File: config.mk
export PLATFORM = ihp-sg13g2
export DESIGN_NAME = lc3_regfile_wr
export DESIGN_NICKNAME = d
export VERILOG_FILES = /design/src/rtl/lc3_regfile_wr_pkg.sv /design/src/rtl/lc3_regfile_wr_dec3to8.sv /design/src/rtl/lc3_regfile_wr.sv
export SDC_FILE = /design/constraint.sdc
export NUM_CORES = 1
export LEC_CHECK = 0
export ABC_AREA = 1
export BUFFER_PORTS_ARGS = -buffer_cell sg13g2_buf_4
export CAP_MARGIN = 10
export CELL_PAD_IN_SITES_DETAIL_PLACEMENT = 1
export CELL_PAD_IN_SITES_GLOBAL_PLACEMENT = 1
export CORE_ASPECT_RATIO = 1.25
export CORE_UTILIZATION = 50
export CTS_CLUSTER_SIZE = 6
export DETAILED_ROUTE_END_ITERATION = 6
export MAX_ROUTING_LAYER = Metal4
export PLACE_DENSITY_LB_ADDON = 0.1
export SLEW_MARGIN = 15
export SYNTH_ARGS = -nofsm -noshare
export SYNTH_HDL_FRONTEND = slang
export SYNTH_HIERARCHICAL = 1
export SYNTH_SLANG_ARGS = --single-unit
File: constraint.sdc
create_clock -name clk -period 2.6 [get_ports clk]
set_clock_uncertainty 0.2 [all_clocks]
set_input_delay 0.52 -clock clk [delete_from_list [all_inputs] [get_ports clk]]
set_output_delay 0.52 -clock clk [all_outputs]
set_load 0.01 [all_outputs]
File: src/rtl/lc3_regfile_wr_pkg.sv
// Shared types and constants for the LC-3 register file slice.
`timescale 1ns/1ps
package lc3_types;

   typedef logic [15:0] lc3_word;
   typedef logic [2:0]  lc3_reg_idx;

   typedef struct packed {
      logic n;
      logic z;
      logic p;
   } lc3_cc;

   localparam int    NREGS    = 8;
   localparam lc3_cc CC_RESET = '{n: 1'b0, z: 1'b1, p: 1'b0};

endpackage

File: src/rtl/lc3_regfile_wr_dec3to8.sv
// 3-bit index to 8-bit one-hot decoder with enable.
// All outputs are zero when en is low.
`timescale 1ns/1ps
module dec3to8 (
   input  logic       en,
   input  logic [2:0] idx,
   output logic [7:0] onehot
);

   // Each output bit is one comparator against its own index.
   generate
      for (genvar gi = 0; gi < 8; gi++) begin : g_bit
         assign onehot[gi] = en && (idx == 3'(gi));
      end
   endgenerate

endmodule

File: src/rtl/lc3_regfile_wr.sv
// LC-3 general register file R0..R7.
// Contents:
// - write-side one-hot destination decode
// - two combinational read ports with same-cycle write forwarding
// - NZP condition codes
// - per-register busy scoreboard
// Storage is a flop array because it needs the asynchronous reset.
`timescale 1ns/1ps
module lc3_regfile_wr
   import lc3_types::*;
#(
   parameter int width = 16
) (
   input  logic             clk,
   input  logic             rst_n,
   input  logic             ld_reg,
   input  logic [2:0]       dest,
   input  logic [width-1:0] wdata,
   input  logic             ld_cc,
   input  logic             rsv,
   input  logic [2:0]       rsv_dest,
   input  logic [2:0]       sr1,
   input  logic [2:0]       sr2,
   output logic [width-1:0] sr1_out,
   output logic [width-1:0] sr2_out,
   output logic             sr1_busy,
   output logic             sr2_busy,
   output logic             n,
   output logic             z,
   output logic             p
);

   logic [NREGS-1:0] wr_en;
   logic [NREGS-1:0] rsv_en;
   logic [width-1:0] reg_file [NREGS];
   logic [NREGS-1:0] busy_reg;
   lc3_cc            cc_reg;
   lc3_cc            cc_next;

   dec3to8 u_wr_dec (
      .en     (ld_reg),
      .idx    (dest),
      .onehot (wr_en)
   );

   dec3to8 u_rsv_dec (
      .en     (rsv),
      .idx    (rsv_dest),
      .onehot (rsv_en)
   );

   // Register storage: only the decoded destination loads wdata.
   always_ff @(posedge clk or negedge rst_n) begin
      if (!rst_n) begin
         for (int i = 0; i < NREGS; i++) begin
            reg_file[i] <= '0;
         end
      end else begin
         for (int i = 0; i < NREGS; i++) begin
            if (wr_en[i]) begin
               reg_file[i] <= wdata;
            end
         end
      end
   end

   // Scoreboard: a write retires the producer, but a same-cycle reserve
   // of that index is a new producer in flight and therefore wins.
   always_ff @(posedge clk or negedge rst_n) begin
      if (!rst_n) begin
         busy_reg <= '0;
      end else begin
         busy_reg <= (busy_reg & ~wr_en) | rsv_en;
      end
   end

   // Condition codes derived from the word on the write bus.
   always_comb begin
      cc_next   = cc_reg;
      cc_next.n = wdata[width-1];
      cc_next.z = (wdata == '0);
      cc_next.p = !wdata[width-1] && (wdata != '0);
   end

   // Condition-code register, loaded independently of the register write.
   always_ff @(posedge clk or negedge rst_n) begin
      if (!rst_n) begin
         cc_reg <= CC_RESET;
      end else if (ld_cc) begin
         cc_reg <= cc_next;
      end
   end

   // Read port 1: forward the in-flight write; a forwarded operand is not busy.
   always_comb begin
      sr1_out  = reg_file[sr1];
      sr1_busy = busy_reg[sr1] && !wr_en[sr1];
      if (wr_en[sr1]) begin
         sr1_out = wdata;
      end
   end

   // Read port 2: same rules as port 1.
   always_comb begin
      sr2_out  = reg_file[sr2];
      sr2_busy = busy_reg[sr2] && !wr_en[sr2];
      if (wr_en[sr2]) begin
         sr2_out = wdata;
      end
   end

   assign n = cc_reg.n;
   assign z = cc_reg.z;
   assign p = cc_reg.p;

endmodule

## After elaboration in Yosys (flattened, before gate mapping)

Cells that the tools add are included.

| storage, ports and cells | value |
|---|---|
| register bits | 139 |
| bits in latches | 0 |
| memory bits (writable) | 0 |
| memory bits (read-only) | 0 |
| word-level logic and storage cells | 77 |
| memories | 0 |

| operators by class | value |
|---|---|
| $add $sub $neg | 0 |
| multiply operators | 0 |
| divide/modulo/power cells | 0 |
| magnitude comparators | 4 |
| eq/ne operators | 14 |
| shift-type cells | 0 |
| multiplexer cells | 16 |
| bitwise logic cells | 5 |
| reductions and logical operators | 26 |

Operators with widths:

| cell | number |
|---|---|
| binary-select mux 16 bit (select 3 bit) | 2 |
| 2-to-1 mux 16 bit | 6 |
| == test 3 bit (second input constant) | 8 |
| logical AND 1 bit | 19 |
| zero test 16 bit | 1 |
| nonzero test 16 bit | 1 |
| binary-select mux 1 bit (select 3 bit) | 4 |
| == test 3 x 2 -> 1 bit (second input constant) | 4 |
| bitwise AND 8 bit | 1 |
| greater-or-equal comparator 4 bit (second input constant) | 2 |
| < comparator 3 x 4 -> 1 bit (second input constant) | 2 |
| NOT 3 -> 4 bit | 2 |
| NOT 8 bit | 1 |
| OR 8 bit | 1 |
| == test 3 x 1 -> 1 bit (second input constant) | 2 |
| zero test 3 bit | 2 |
| 2-to-1 mux 1 bit | 4 |
| zero test 1 bit | 3 |

## Longest topological paths before layout

Gate-level depths: netlist of run 1.

| depth | value |
|---|---|
| depth after elaboration | 6 |
| gate-level depth with buffers | 13 |
| depth with buffers taken out | 10 |

## Cells and area by module

The synthesis of run 1 kept the hierarchy.

By module, submodules not included:

| module | instances | cells each | area each (sq um) | seq. area each (sq um) |
|---|---|---|---|---|
| lc3_regfile_wr | 1 | 1399 | 17019.1 | 6809.4 |
| dec3to8 | 2 | 17 | 145.2 | 0.0 |

## Worst setup path before layout of run 1

No wires, ideal clock.

| timing path | value |
|---|---|
| kind | input to output |
| from | input dest[2] |
| to | output sr1_out[13] |
| arrival time | 1393 ps |
| data required time | 1880 ps |
| slack | 487 ps |
| cell stages on the path | 13 |
| buffers on the path | 3 |
| cell sequence | inv_4 > nand2_2 > nor2_1 > buf_8 > nor2_1 > nor2b_1 > nand2_2 > nand3_1 > buf_8 > nand2_2 > buf_16 > nand2_2 > nand2_1 |

| on the way | value |
|---|---|
| word-level cells in the longest chain between the ends | 5 |
| elaborated cells between the ends (all ways) | 19 |
| those cells by class | eq/ne: 7; mux: 3; reduce/logical: 9 |

Ends and longest elaborated chain:

| item | RTL line | text |
|---|---|---|
| from (decl) | lc3_regfile_wr.sv:17 | `input logic [2:0] dest,` |
| == test 3 x 1 -> 1 bit | lc3_regfile_wr_dec3to8.sv:13 | `assign onehot[gi] = en && (idx == 3'(gi));` |
| logical AND 1 bit | lc3_regfile_wr_dec3to8.sv:13 |  |
| via wr_en[1] | lc3_regfile_wr.sv:33 | `logic [NREGS-1:0] wr_en;` |
| binary-select mux 1 bit (select 3 bit) | lc3_regfile_wr.sv:98 | `if (wr_en[sr1]) begin` |
| 2-to-1 mux 1 bit (implied by the code) | lc3_regfile_wr.sv:98 |  |
| 2-to-1 mux 16 bit | lc3_regfile_wr.sv:98 |  |
| to (decl) | lc3_regfile_wr.sv:24 | `output logic [width-1:0] sr1_out,` |

The timed path passes the listed nets, and every way through them passes these cells. The select of a mux whose other input is x is not followed.

## Worst setup path after layout of run 1

| timing path | value |
|---|---|
| from | input dest[2] |
| to | output sr2_out[5] |

| on the way | value |
|---|---|
| word-level cells in the longest chain between the ends | 5 |
| elaborated cells between the ends (all ways) | 19 |
| those cells by class | eq/ne: 7; mux: 3; reduce/logical: 9 |

Ends and longest elaborated chain:

| item | RTL line | text |
|---|---|---|
| == test 3 x 2 -> 1 bit | lc3_regfile_wr_dec3to8.sv:13 |  |
| logical AND 1 bit | lc3_regfile_wr_dec3to8.sv:13 |  |
| via wr_en[2] | lc3_regfile_wr.sv:33 |  |
| binary-select mux 1 bit (select 3 bit) | lc3_regfile_wr.sv:107 | `if (wr_en[sr2]) begin` |
| 2-to-1 mux 1 bit (implied by the code) | lc3_regfile_wr.sv:107 |  |
| 2-to-1 mux 16 bit | lc3_regfile_wr.sv:107 |  |
| to (decl) | lc3_regfile_wr.sv:25 | `output logic [width-1:0] sr2_out,` |

The timed path passes the listed nets, and every way through them passes these cells. The select of a mux whose other input is x is not followed.

==> results.py, run 1 <==
metrics = {
    "global_routing": {
        "grt_util_all_layers_pct": 18.16,
        "grt_pass1_vias": 9955,
        "grt-ovfl-total": 0,
        "grt_pass1_wl_um": 72460,
        "antenna_found_initial": 0,
        "grt_max_degree": 17,
    },
    "yosys": {
        "ys_seq_elements": 139,
        "synth_top_area_share_pct": 39.34,
        "synth_area_leaders": "dfrbpq_1, nand2_1, nand3_1",
        "netlist_area_um2": 17310,
        "synthesis.nets": 1466,
        "ys_seq_area_share_pct": 39.34,
        "syn_inst": 1433,
        "synth_cell_types": 22,
        "yosysWarnings": 5,
        "avgSynthCellArea_um2": 12.08,
        "synth_top_area_cell": "dfrbpq_1",
    },
    "floorplan": {
        "dieArea_um2": 48950,
        "initial_core_util_pct": 51.06,
        "tap_cells": 0,
        "core_um2": 33900,
        "die_w_um": 201.4,
        "io_pins": 70,
        "fp-row-count": 54,
        "die_h_um": 243.0,
    },
    "cells_and_area": {
        "finalNonFillerCells": 1628,
        "antenna_cells": 0,
        "post-route-util_pct": 58.75,
        "largest_reg_flops": 128,
        "fillCellCount": 2547,
        "fin_nets": 1652,
        "final_layout_size_suffix_gt1_share_pct": 12.10,
        "area_growth_pct": 15.05,
    },
    "sta": {
        "period_needed_ps": 2462,
        "setup_tns_ps": 0,
        "hold_viol_final": 0,
        "relSlewSlack_pct": 87.85,
        "fmax_mhz": 406.2,
        "maxSlewViolCount": 0,
        "tightest_slew_ps": 304.7,
        "min_period_over_period_pct": 94.69,
        "setup_ws_ps": 138.0,
        "rsz0062_at_grt": "false",
        "setup_viol": 0,
        "drv_fanout": 1,
    },
    "routing": {
        "postRouteAntennaNets": 0,
        "routedWlPerCell_um": 28.99,
        "drt_iter0_drc": 636,
        "dr_wl_metal3_um": 19660,
        "dr.pass1.iters": 4,
        "wl_metal2_um": 25010,
        "routed_wl_um": 47200,
        "num_vias": 9826,
        "route.metal4.wl_um": 2528,
        "via_per_inst": 6.036,
        "post-route-drc-count": 0,
    },
    "power_and_ir_drop": {
        "peakVddDrop_mv": 6.591,
        "p_comb_share_pct": 17.0,
        "switching_share_pct": 23.04,
        "power.leakage_nw": 807.0,
        "p_clk_share_pct": 35.6,
        "seqPwrFrac_pct": 47.3,
        "cellInternalPower_mw": 5.715,
        "power_density_nw_per_um2": 373.0,
        "switchingPower_mw": 1.711,
    },
    "critical_path": {
        "critPathLaunchType": "input port",
        "crit_slowest_cell": "buf_1",
        "cp-end-kind": "primary output",
        "crit_fanout": 7,
        "crit_arrival_ps": 1740,
        "cp.required_ps": 1880,
        "slowest_delay_ps": 210,
        "worstPathCellList": "buf_4 > inv_4 > nand2_2 > nor2_1 > inv_2 > nand2_1 > nand3_1 > nand3_1 > buf_1 > buf_1 > nand3_1 > nand2_1 > buf_4",
        "cpMostUsedCell": "nand3_1",
        "critPathKind": "in -> out",
    },
    "flow_run": {
        "max_cap_viol_count": 0,
    },
    "clocking": {
        "cts_tree": "built",
        "cts.sinks": 139,
        "post-cts-setup-buffers": 0,
        "htree_levels": 5,
        "cts_hold_buf": 0,
        "cts.clk_slew.worst_paths_ps": 20,
        "cts_buffers": 49,
        "root_buffer": "buf_8",
        "cts_buffer_depth": 3,
        "clk_latency_ps": 370,
        "cts_resized": 0,
    },
    "run_status": {
        "violations": "fanout limit",
        "status": "complete, but fails checks",
    },
    "worst_hold_path": {
        "hold_path_class": "reg -> reg",
    },
    "placement": {
        "numPortBuffers": 69,
        "dp_slack_ps": 173.8,
        "globalplace.congestion": 0.6080,
        "post-place-cells": 1568,
        "dpl.hpwl_um": 36970,
    },
}
## metal layers
metal	share of wire, %	vias to the layer above	track usage, %
Metal3	42	310	19.24
Metal1	-	4898	-
Metal2	53	4618	34.21
Metal5	0	-	-
Metal4	5.4	0	0.7636
## cells by family (layout without fill, tap and decap cells)
family	count (synthesis)	after routing	share of synthesized area, %
AOI/OAI and AO/OA	144	144	7.694
DFF	139	139	39.34
muxes	6	6	0.6289
and+or+nand+nor	885	885	39.59
buffers and inverters	259	454	12.75
## synth_stat cells
library cell and instances:
nor2b_1 1, nand3_1 146, nand2b_1 1, inv_4 8, a21oi_1 19, mux2_1 6
buf_16 6, nor2_1 98, nand2_2 39, nand4_1 1, nor2b_2 3, buf_1 64
buf_8 13, nand2_1 596, inv_8 2, inv_2 9, a21o_1 7, inv_1 130
buf_2 23, dfrbpq_1 139, buf_4 4, o21ai_1 118
## critical path: cells and delay by family
family,cells,cell delay [ps]
buffers and inverters,6,640
and+or+nand+nor,7,600
## path summary, 6_finish.rpt
| check | slack, ps | start | cells after the start | end |
|---|---|---|---|---|
| worst max-delay path | 140 | dest[2] | 13 | sr2_out[5] |
| worst min-delay path | 110 | n | 2 | n |
| worst max register to register | 1860 | busy_reg[7] | 1 | busy_reg[7] |
| worst min register to register | 110 | n | 2 | n |
| max in group asynchronous | 1370 | rst_n | 4 | reg_file[64] |
| min in group asynchronous | 200 | rst_n | 1 | reg_file[25] |
## per-stage QoR
step	hold WS [ps]	power (mW)	instance area [um2]
after floorplan	83.44	4.319	17310
after global placement	83.95	4.727	18350
after detailed placement	102.3	4.782	18350
after CTS	90.63	7.430	19910
after global routing	81.72	7.724	19910
final	107.7	7.427	19910
## placed cells by master (no fill, tap or decap)
cell type,synthesis,routed
inv_1,130,141
buf_16,6,16
mux2_1,6,6
o21ai_1,118,118
nand3_1,146,146
a21o_1,7,7
dfrbpq_1,139,139
nor2b_1,1,1
nand2_2,39,39
nand2_1,596,596
inv_2,9,9
nor2b_2,3,3
buf_8,13,35
buf_2,23,14
buf_1,64,158
nand2b_1,1,1
buf_4,4,71
inv_4,8,8
nor2_1,98,98
nand4_1,1,1
inv_8,2,2
a21oi_1,19,19
## power groups by stage
stage	Combinational (mW)	Clock, mW	Sequential, mW
6_report	1.26	2.65	3.52
5_1_grt	1.42	2.77	3.54
3_3_place_gp	1.20	0	3.52
2_1_floorplan	0.814	0	3.51
3_5_place_dp	1.25	0	3.54
4_1_cts	1.26	2.65	3.52
## final cells by class
class	count	area, um2	share of cell area (%)
Clock buffer	49	1504	7.553
Multi-Input combinational cell	1035	8294	41.65
Sequential cell	139	6809	34.19
Clock inverter	11	59.88	0.3007
Inverter	149	896.3	4.501
Timing Repair Buffer	245	2351	11.81
Power figures use the tool's default switching activity.
==> inputs of run 2 (changes only) <==
--- a/config.mk
+++ b/config.mk
@@ -14,8 +14,8 @@
 export CORE_UTILIZATION = 50
 export CTS_CLUSTER_SIZE = 6
 export DETAILED_ROUTE_END_ITERATION = 6
-export MAX_ROUTING_LAYER = Metal4
 export PLACE_DENSITY_LB_ADDON = 0.1
+export SETUP_SLACK_MARGIN = 0.15
 export SLEW_MARGIN = 15
 export SYNTH_ARGS = -nofsm -noshare
 export SYNTH_HDL_FRONTEND = slang
==> run 2 against run 1 <==
Effect of this change:
- utilization grew 0.19 points
- the flow still finishes with violations (fanout limit)
- routed wire length grew 0.21%
- highest routed layer is now Metal5
- largest power group unchanged
- combinational power is essentially flat
==> results.py, run 2 (synthesis gave the netlist of run 1 again) <==
metrics = {
    "sta": {
        "setup_viol": 0,
        "setup_ws_ps": 239.0,
        "period_needed_ps": 2361,
        "fmax_mhz": 423.5,
        "setup_tns_ps": 0,
        "min_period_over_period_pct": 90.81,
        "hold_viol_final": 0,
        "relSlewSlack_pct": 87.65,
        "drv_fanout": 1,
        "tightest_slew_ps": 309.6,
        "maxSlewViolCount": 0,
        "rsz0062_at_grt": "false",
    },
    "global_routing": {
        "antenna_found_initial": 0,
        "grt-ovfl-total": 0,
        "grt_max_degree": 17,
        "grt_util_all_layers_pct": 13.16,
        "grt_pass1_vias": 9891,
        "grt_pass1_wl_um": 72190,
    },
    "critical_path": {
        "r2r-start": "busy_reg[7]",
        "r2r_slack_ps": 1870,
        "r2r_end": "busy_reg[7]",
        "cp_num_cells": 12,
        "cp.required_ps": 1880,
        "worstPathCellList": "buf_4 > inv_4 > nand2_1 > nor2_1 > inv_2 > nand2_1 > nand3_1 > nand3_1 > buf_1 > nand3_1 > nand2_1 > buf_4",
        "crit_slowest_cell": "buf_1",
        "crit_fanout": 8,
        "crit_arrival_ps": 1640,
        "crit_buf_inv": 5,
        "cp_top_family": "simple AND/OR/NAND/NOR gates",
        "slowest_delay_ps": 210,
        "ff2ff_path_depth": 1,
        "cp-end-kind": "primary output",
        "critPathLaunchType": "input port",
        "critPathKind": "in -> out",
    },
    "worst_hold_path": {
        "min_from": "n",
        "hold_path_class": "reg -> reg",
        "holdPathEnd": "n",
        "hold_path_depth": 2,
    },
    "clocking": {
        "cts_buffer_depth": 3,
        "cts_hold_buf": 0,
        "htree_levels": 5,
        "cts_tree": "built",
        "clk_latency_ps": 370,
        "cts.clk_slew.worst_paths_ps": 20,
        "root_buffer": "buf_8",
        "cts.sinks": 139,
        "cts_buffers": 49,
    },
    "floorplan": {
        "tap_cells": 0,
        "die_h_um": 243.0,
        "io_pins": 70,
        "dieArea_um2": 48950,
        "initial_core_util_pct": 51.06,
        "fp-row-count": 54,
        "die_w_um": 201.4,
        "core_um2": 33900,
    },
    "cells_and_area": {
        "fillCellCount": 2542,
        "mostFrequentLayoutCell": "nand2_1",
        "area_growth_pct": 15.43,
        "final_cell_area_um2": 19980,
        "fin_nets": 1657,
        "final_layout_size_suffix_gt1_share_pct": 12.74,
        "largest_reg_flops": 128,
        "antenna_cells": 0,
        "final_cell_mix": "nand2_1, buf_1, nand3_1",
    },
    "flow_run": {
        "max_cap_viol_count": 0,
    },
    "placement": {
        "globalplace.congestion": 0.4917,
        "numPortBuffers": 69,
        "dpl.hpwl_um": 36970,
        "dpl_cell_area_um2": 18350,
        "dp_slack_ps": 173.8,
    },
    "routing": {
        "routed_wl_um": 47300,
        "post-route-drc-count": 0,
        "drt_iter0_drc": 612,
        "routedWlPerCell_um": 28.97,
        "postRouteAntennaNets": 0,
        "via_per_inst": 6.024,
        "num_vias": 9838,
        "dr.pass1.iters": 4,
    },
    "power_and_ir_drop": {
        "power.leakage_nw": 803.7,
        "peakVddDrop_mv": 6.836,
        "power_density_nw_per_um2": 372.0,
    },
    "run_status": {
        "violations": "fanout limit",
        "status": "complete, but fails checks",
    },
}
-- run 2: cell count changes in the layout (fill, tap and decap cells not counted) --
cell | previous run | this run
buf_2 | 14 | 22
buf_1 | 158 | 154
nor2_2 | 0 | 2
nor2_1 | 98 | 96
buf_4 | 71 | 72
-- run 2: timing repair --
action                     4_1_cts  5_1_grt
resized for setup                0        9
setup endpoints to repair        0       34
setup buffers                    0        5
-- run 2: power breakdown --
group	internal (mW)	total (mW)	switching [mW]
clock network	1.84	2.64	0.809
registers	3.42	3.52	0.0942
logic	0.464	1.27	0.808
-- run 2: per-stage QoR --
stage	utilization [%]	instances	hold slack [ps]	power [mW]
after floorplan	-	1433	83.44	4.319
after global placement	54.13	1568	83.95	4.727
after detailed placement	54.13	1568	102.3	4.782
after CTS	58.75	1628	90.63	7.430
after global routing	58.94	1633	81.11	7.730
final	58.94	1633	108.2	7.433
-- run 2: cell type report --
| cell class | count | area (um2) | share of cell area, % |
|---|---|---|---|
| multi-input combinational | 1035 | 8301 | 41.55 |
| sequential | 139 | 6809 | 34.08 |
| timing repair buffer | 250 | 2410 | 12.06 |
| clock buffer | 49 | 1504 | 7.528 |
| inverter | 149 | 896.3 | 4.486 |
| clock inverter | 11 | 59.88 | 0.2997 |
-- run 2: how the worst max path moves through the flow --
stage | slack [ps] | from | end
after CTS | 170 | dest[2] | sr2_out[5]
after global routing | 140 | dest[2] | sr1_out[9]
after detailed placement | 170 | dest[2] | sr1_out[8]
after global placement | 240 | dest[2] | sr1_out[8]
after floorplan | 490 | dest[2] | sr1_out[13]
final | 240 | dest[0] | sr1_out[3]
-- run 2: routing by layer --
layer / vias to the layer above / track usage, % / wire [um]
Metal2: 4614 / 34.27 / 25180
Metal5: - / 0 / 44
Metal1: 4902 / - / -
Metal4: 4 / 0.6199 / 2598
Metal3: 318 / 19.24 / 19480
==> inputs of run 3 (changes only) <==
--- a/config.mk
+++ b/config.mk
@@ -5,18 +5,16 @@
 export SDC_FILE = /design/constraint.sdc
 export NUM_CORES = 1
 export LEC_CHECK = 0
-export ABC_AREA = 1
 export BUFFER_PORTS_ARGS = -buffer_cell sg13g2_buf_4
 export CAP_MARGIN = 10
 export CELL_PAD_IN_SITES_DETAIL_PLACEMENT = 1
 export CELL_PAD_IN_SITES_GLOBAL_PLACEMENT = 1
 export CORE_ASPECT_RATIO = 1.25
-export CORE_UTILIZATION = 50
+export CORE_UTILIZATION = 55
 export CTS_CLUSTER_SIZE = 6
 export DETAILED_ROUTE_END_ITERATION = 6
 export PLACE_DENSITY_LB_ADDON = 0.1
 export SETUP_SLACK_MARGIN = 0.15
-export SLEW_MARGIN = 15
 export SYNTH_ARGS = -nofsm -noshare
 export SYNTH_HDL_FRONTEND = slang
 export SYNTH_HIERARCHICAL = 1
==> run 3 against run 2 <==
Effect of this change:
- the run still ends with fanout limit unresolved
- register-to-register slack improved by 70 ps
- first-iteration DRC count decreased by 58%
- non-clock buffer count decreased by 84
- synthesized area decreased by 17%
- fmax decreased by 3.7%
- synthesized cell count decreased by 64%
- utilization increased by 7.9 points
- global-route usage decreased by 2.5 points
- critical path type unchanged
- largest cell class is now sequential cells
==> results.py, run 3 <==
metrics = {
    "run_status": {
        "status": "complete, but fails checks",
        "violations": "fanout limit",
    },
    "yosys": {
        "synth-simple-area-share_pct": 2.462,
        "synth_area_leaders": "dfrbpq_1, mux2_1, mux4_1",
        "ys_seq_area_share_pct": 47.14,
        "yosysWarnings": 5,
        "syn_inst": 521,
        "synth_top_area_share_pct": 47.14,
        "synth-main-ff-cell": "dfrbpq_1",
        "synthesis.nets": 554,
        "synth_xor_area_share_pct": 0,
        "synth_common_cells": "mux2_1, dfrbpq_1, mux4_1",
        "synth_top_area_cell": "dfrbpq_1",
        "netlist_area_um2": 14450,
        "ys_seq_elements": 139,
        "synth.area.mux_share_pct": 43.48,
        "synth_cell_types": 20,
        "avgSynthCellArea_um2": 27.73,
        "synth_compound_area_share_pct": 0.9545,
        "synth_comb_area_leader": "multiplexers",
        "post-synth-top-count-cell": "mux2_1",
    },
    "floorplan": {
        "core_um2": 25670,
        "dieArea_um2": 38910,
        "io_pins": 70,
        "die_h_um": 216.2,
        "die_w_um": 180.0,
        "initial_core_util_pct": 56.28,
        "fp-row-count": 47,
        "tap_cells": 0,
    },
    "critical_path": {
        "crit_slowest_cell": "mux4_1",
        "slowest_delay_ps": 210,
        "critPathKind": "in -> out",
        "critPathLaunchType": "input port",
        "crit_fanout": 8,
        "worstPathCellList": "buf_16 > nand2b_2 > nor3_2 > mux4_1 > mux2_2 > buf_8 > mux2_1 > buf_4",
        "crit_arrival_ps": 1730,
        "cp.required_ps": 1880,
        "r2r_slack_ps": 1940,
        "cp-end-kind": "primary output",
    },
    "routing": {
        "postRouteAntennaNets": 0,
        "dr_wl_metal3_um": 13110,
        "routed_wl_um": 30990,
        "post-route-drc-count": 0,
        "num_vias": 5114,
        "wl_metal2_um": 17320,
        "routedWlPerCell_um": 44.85,
        "drt_iter0_drc": 256,
        "via_per_inst": 7.401,
        "route.metal4.wl_um": 554,
        "dr.pass1.iters": 4,
    },
    "global_routing": {
        "grt_util_all_layers_pct": 10.70,
        "grt_pass1_vias": 5673,
        "grt-ovfl-total": 0,
        "grt_max_degree": 17,
        "grt_pass1_wl_um": 46180,
        "antenna_found_initial": 0,
    },
    "sta": {
        "rsz0062_at_grt": "true",
        "hold_viol_final": 0,
        "drv_fanout": 1,
        "maxSlewViolCount": 0,
        "min_period_over_period_pct": 94.31,
        "tightest_slew_ps": 368.2,
        "setup_viol": 0,
        "period_needed_ps": 2452,
        "fmax_mhz": 407.8,
        "relSlewSlack_pct": 85.31,
        "setup_ws_ps": 147.9,
        "setup_tns_ps": 0,
    },
    "clocking": {
        "cts_buffers": 49,
        "clk_latency_ps": 360,
        "cts_buffer_depth": 3,
        "cts.sinks": 139,
        "cts.clk_slew.worst_paths_ps": 20,
        "htree_levels": 5,
        "root_buffer": "buf_8",
        "cts_tree": "built",
    },
    "placement": {
        "numPortBuffers": 69,
        "post-place-cells": 628,
        "globalplace.congestion": 0.5047,
        "dpl.hpwl_um": 22110,
        "dp_slack_ps": 25.85,
    },
    "cells_and_area": {
        "finalNonFillerCells": 691,
        "largest_reg_flops": 128,
        "final_layout_size_suffix_gt1_share_pct": 22.58,
        "post-route-util_pct": 66.79,
        "antenna_cells": 0,
        "fin_nets": 715,
        "mostFrequentLayoutCell": "mux2_1",
        "fillCellCount": 1300,
        "final_cell_mix": "mux2_1, dfrbpq_1, buf_1",
        "area_growth_pct": 18.68,
    },
    "power_and_ir_drop": {
        "switching_share_pct": 19.21,
        "cellInternalPower_mw": 6.086,
        "seqPwrFrac_pct": 48.9,
        "peakVddDrop_mv": 5.584,
        "power_density_nw_per_um2": 439.4,
        "power_mw": 7.533,
        "power.leakage_nw": 630.7,
        "switchingPower_mw": 1.447,
        "p_comb_share_pct": 16.2,
        "p_clk_share_pct": 34.9,
    },
    "flow_run": {
        "max_cap_viol_count": 0,
    },
    "worst_hold_path": {
        "hold_path_class": "reg -> reg",
    },
}
-- run 3: final timing paths --
check | from | end | cells past startpoint
max | dest[2] | sr1_out[5] | 8
min | p | p | 2
max reg2reg | reg_file[120] | reg_file[120] | 1
min reg2reg | p | p | 2
max in group asynchronous | rst_n | reg_file[66] | 4
min in group asynchronous | rst_n | reg_file[84] | 1
-- run 3: logic make-up after synthesis --
logic type             count (synthesis)
and+or+nand+nor                       38
buffers and inverters                 65
muxes                                267
AOI/OAI and AO/OA                     12
DFF                                  139
-- run 3: routing by layer --
| layer | vias to the layer above | global-route usage, % | share of wire (%) |
|---|---|---|---|
| Metal5 | - | 0 | 0.023 |
| Metal4 | 2 | 0.1664 | 1.8 |
| Metal3 | 79 | 16.24 | 42 |
| Metal2 | 2519 | 27.29 | 56 |
| Metal1 | 2514 | - | - |
-- run 3: cell type report --
| class | count | area, um2 | share of cell area (%) |
|---|---|---|---|
| clock buffers | 49 | 1504 | 8.773 |
| clock inverters | 11 | 59.88 | 0.3492 |
| inverters | 9 | 48.99 | 0.2857 |
| multi-input cells | 317 | 6808 | 39.71 |
| flip-flops and latches | 139 | 6809 | 39.72 |
| repair buffers | 166 | 1914 | 11.17 |
-- run 3: through the flow --
step	hold slack, ps	area, um2
3_3_place_gp	80.57	15440
4_1_cts	100.4	17020
6_report	101.5	17140
2_1_floorplan	79.80	14450
5_1_grt	100.1	17140
3_5_place_dp	96.80	15440
-- run 3: power by group through the flow --
| stage | Clock, mW | Combinational, mW | Sequential [mW] |
|---|---|---|---|
| after floorplan | 0 | 0.826 | 3.61 |
| after global placement | 0 | 1.17 | 3.67 |
| after detailed placement | 0 | 1.20 | 3.70 |
| after CTS | 2.63 | 1.22 | 3.68 |
| after global routing | 2.73 | 1.30 | 3.73 |
| final | 2.63 | 1.22 | 3.69 |
-- run 3: timing repair --
action,4_1_cts,5_1_grt
resized for setup,4,16
endpoints found under the setup margin,31,31
setup buffers,0,3
hold buffers,0,0
pin swaps,0,1
-- run 3: worst max-delay path, delay by kind of cell --
kind	cells	cell delay [ps]
buf+inv	3	290
mux	3	600
simple gates	2	310
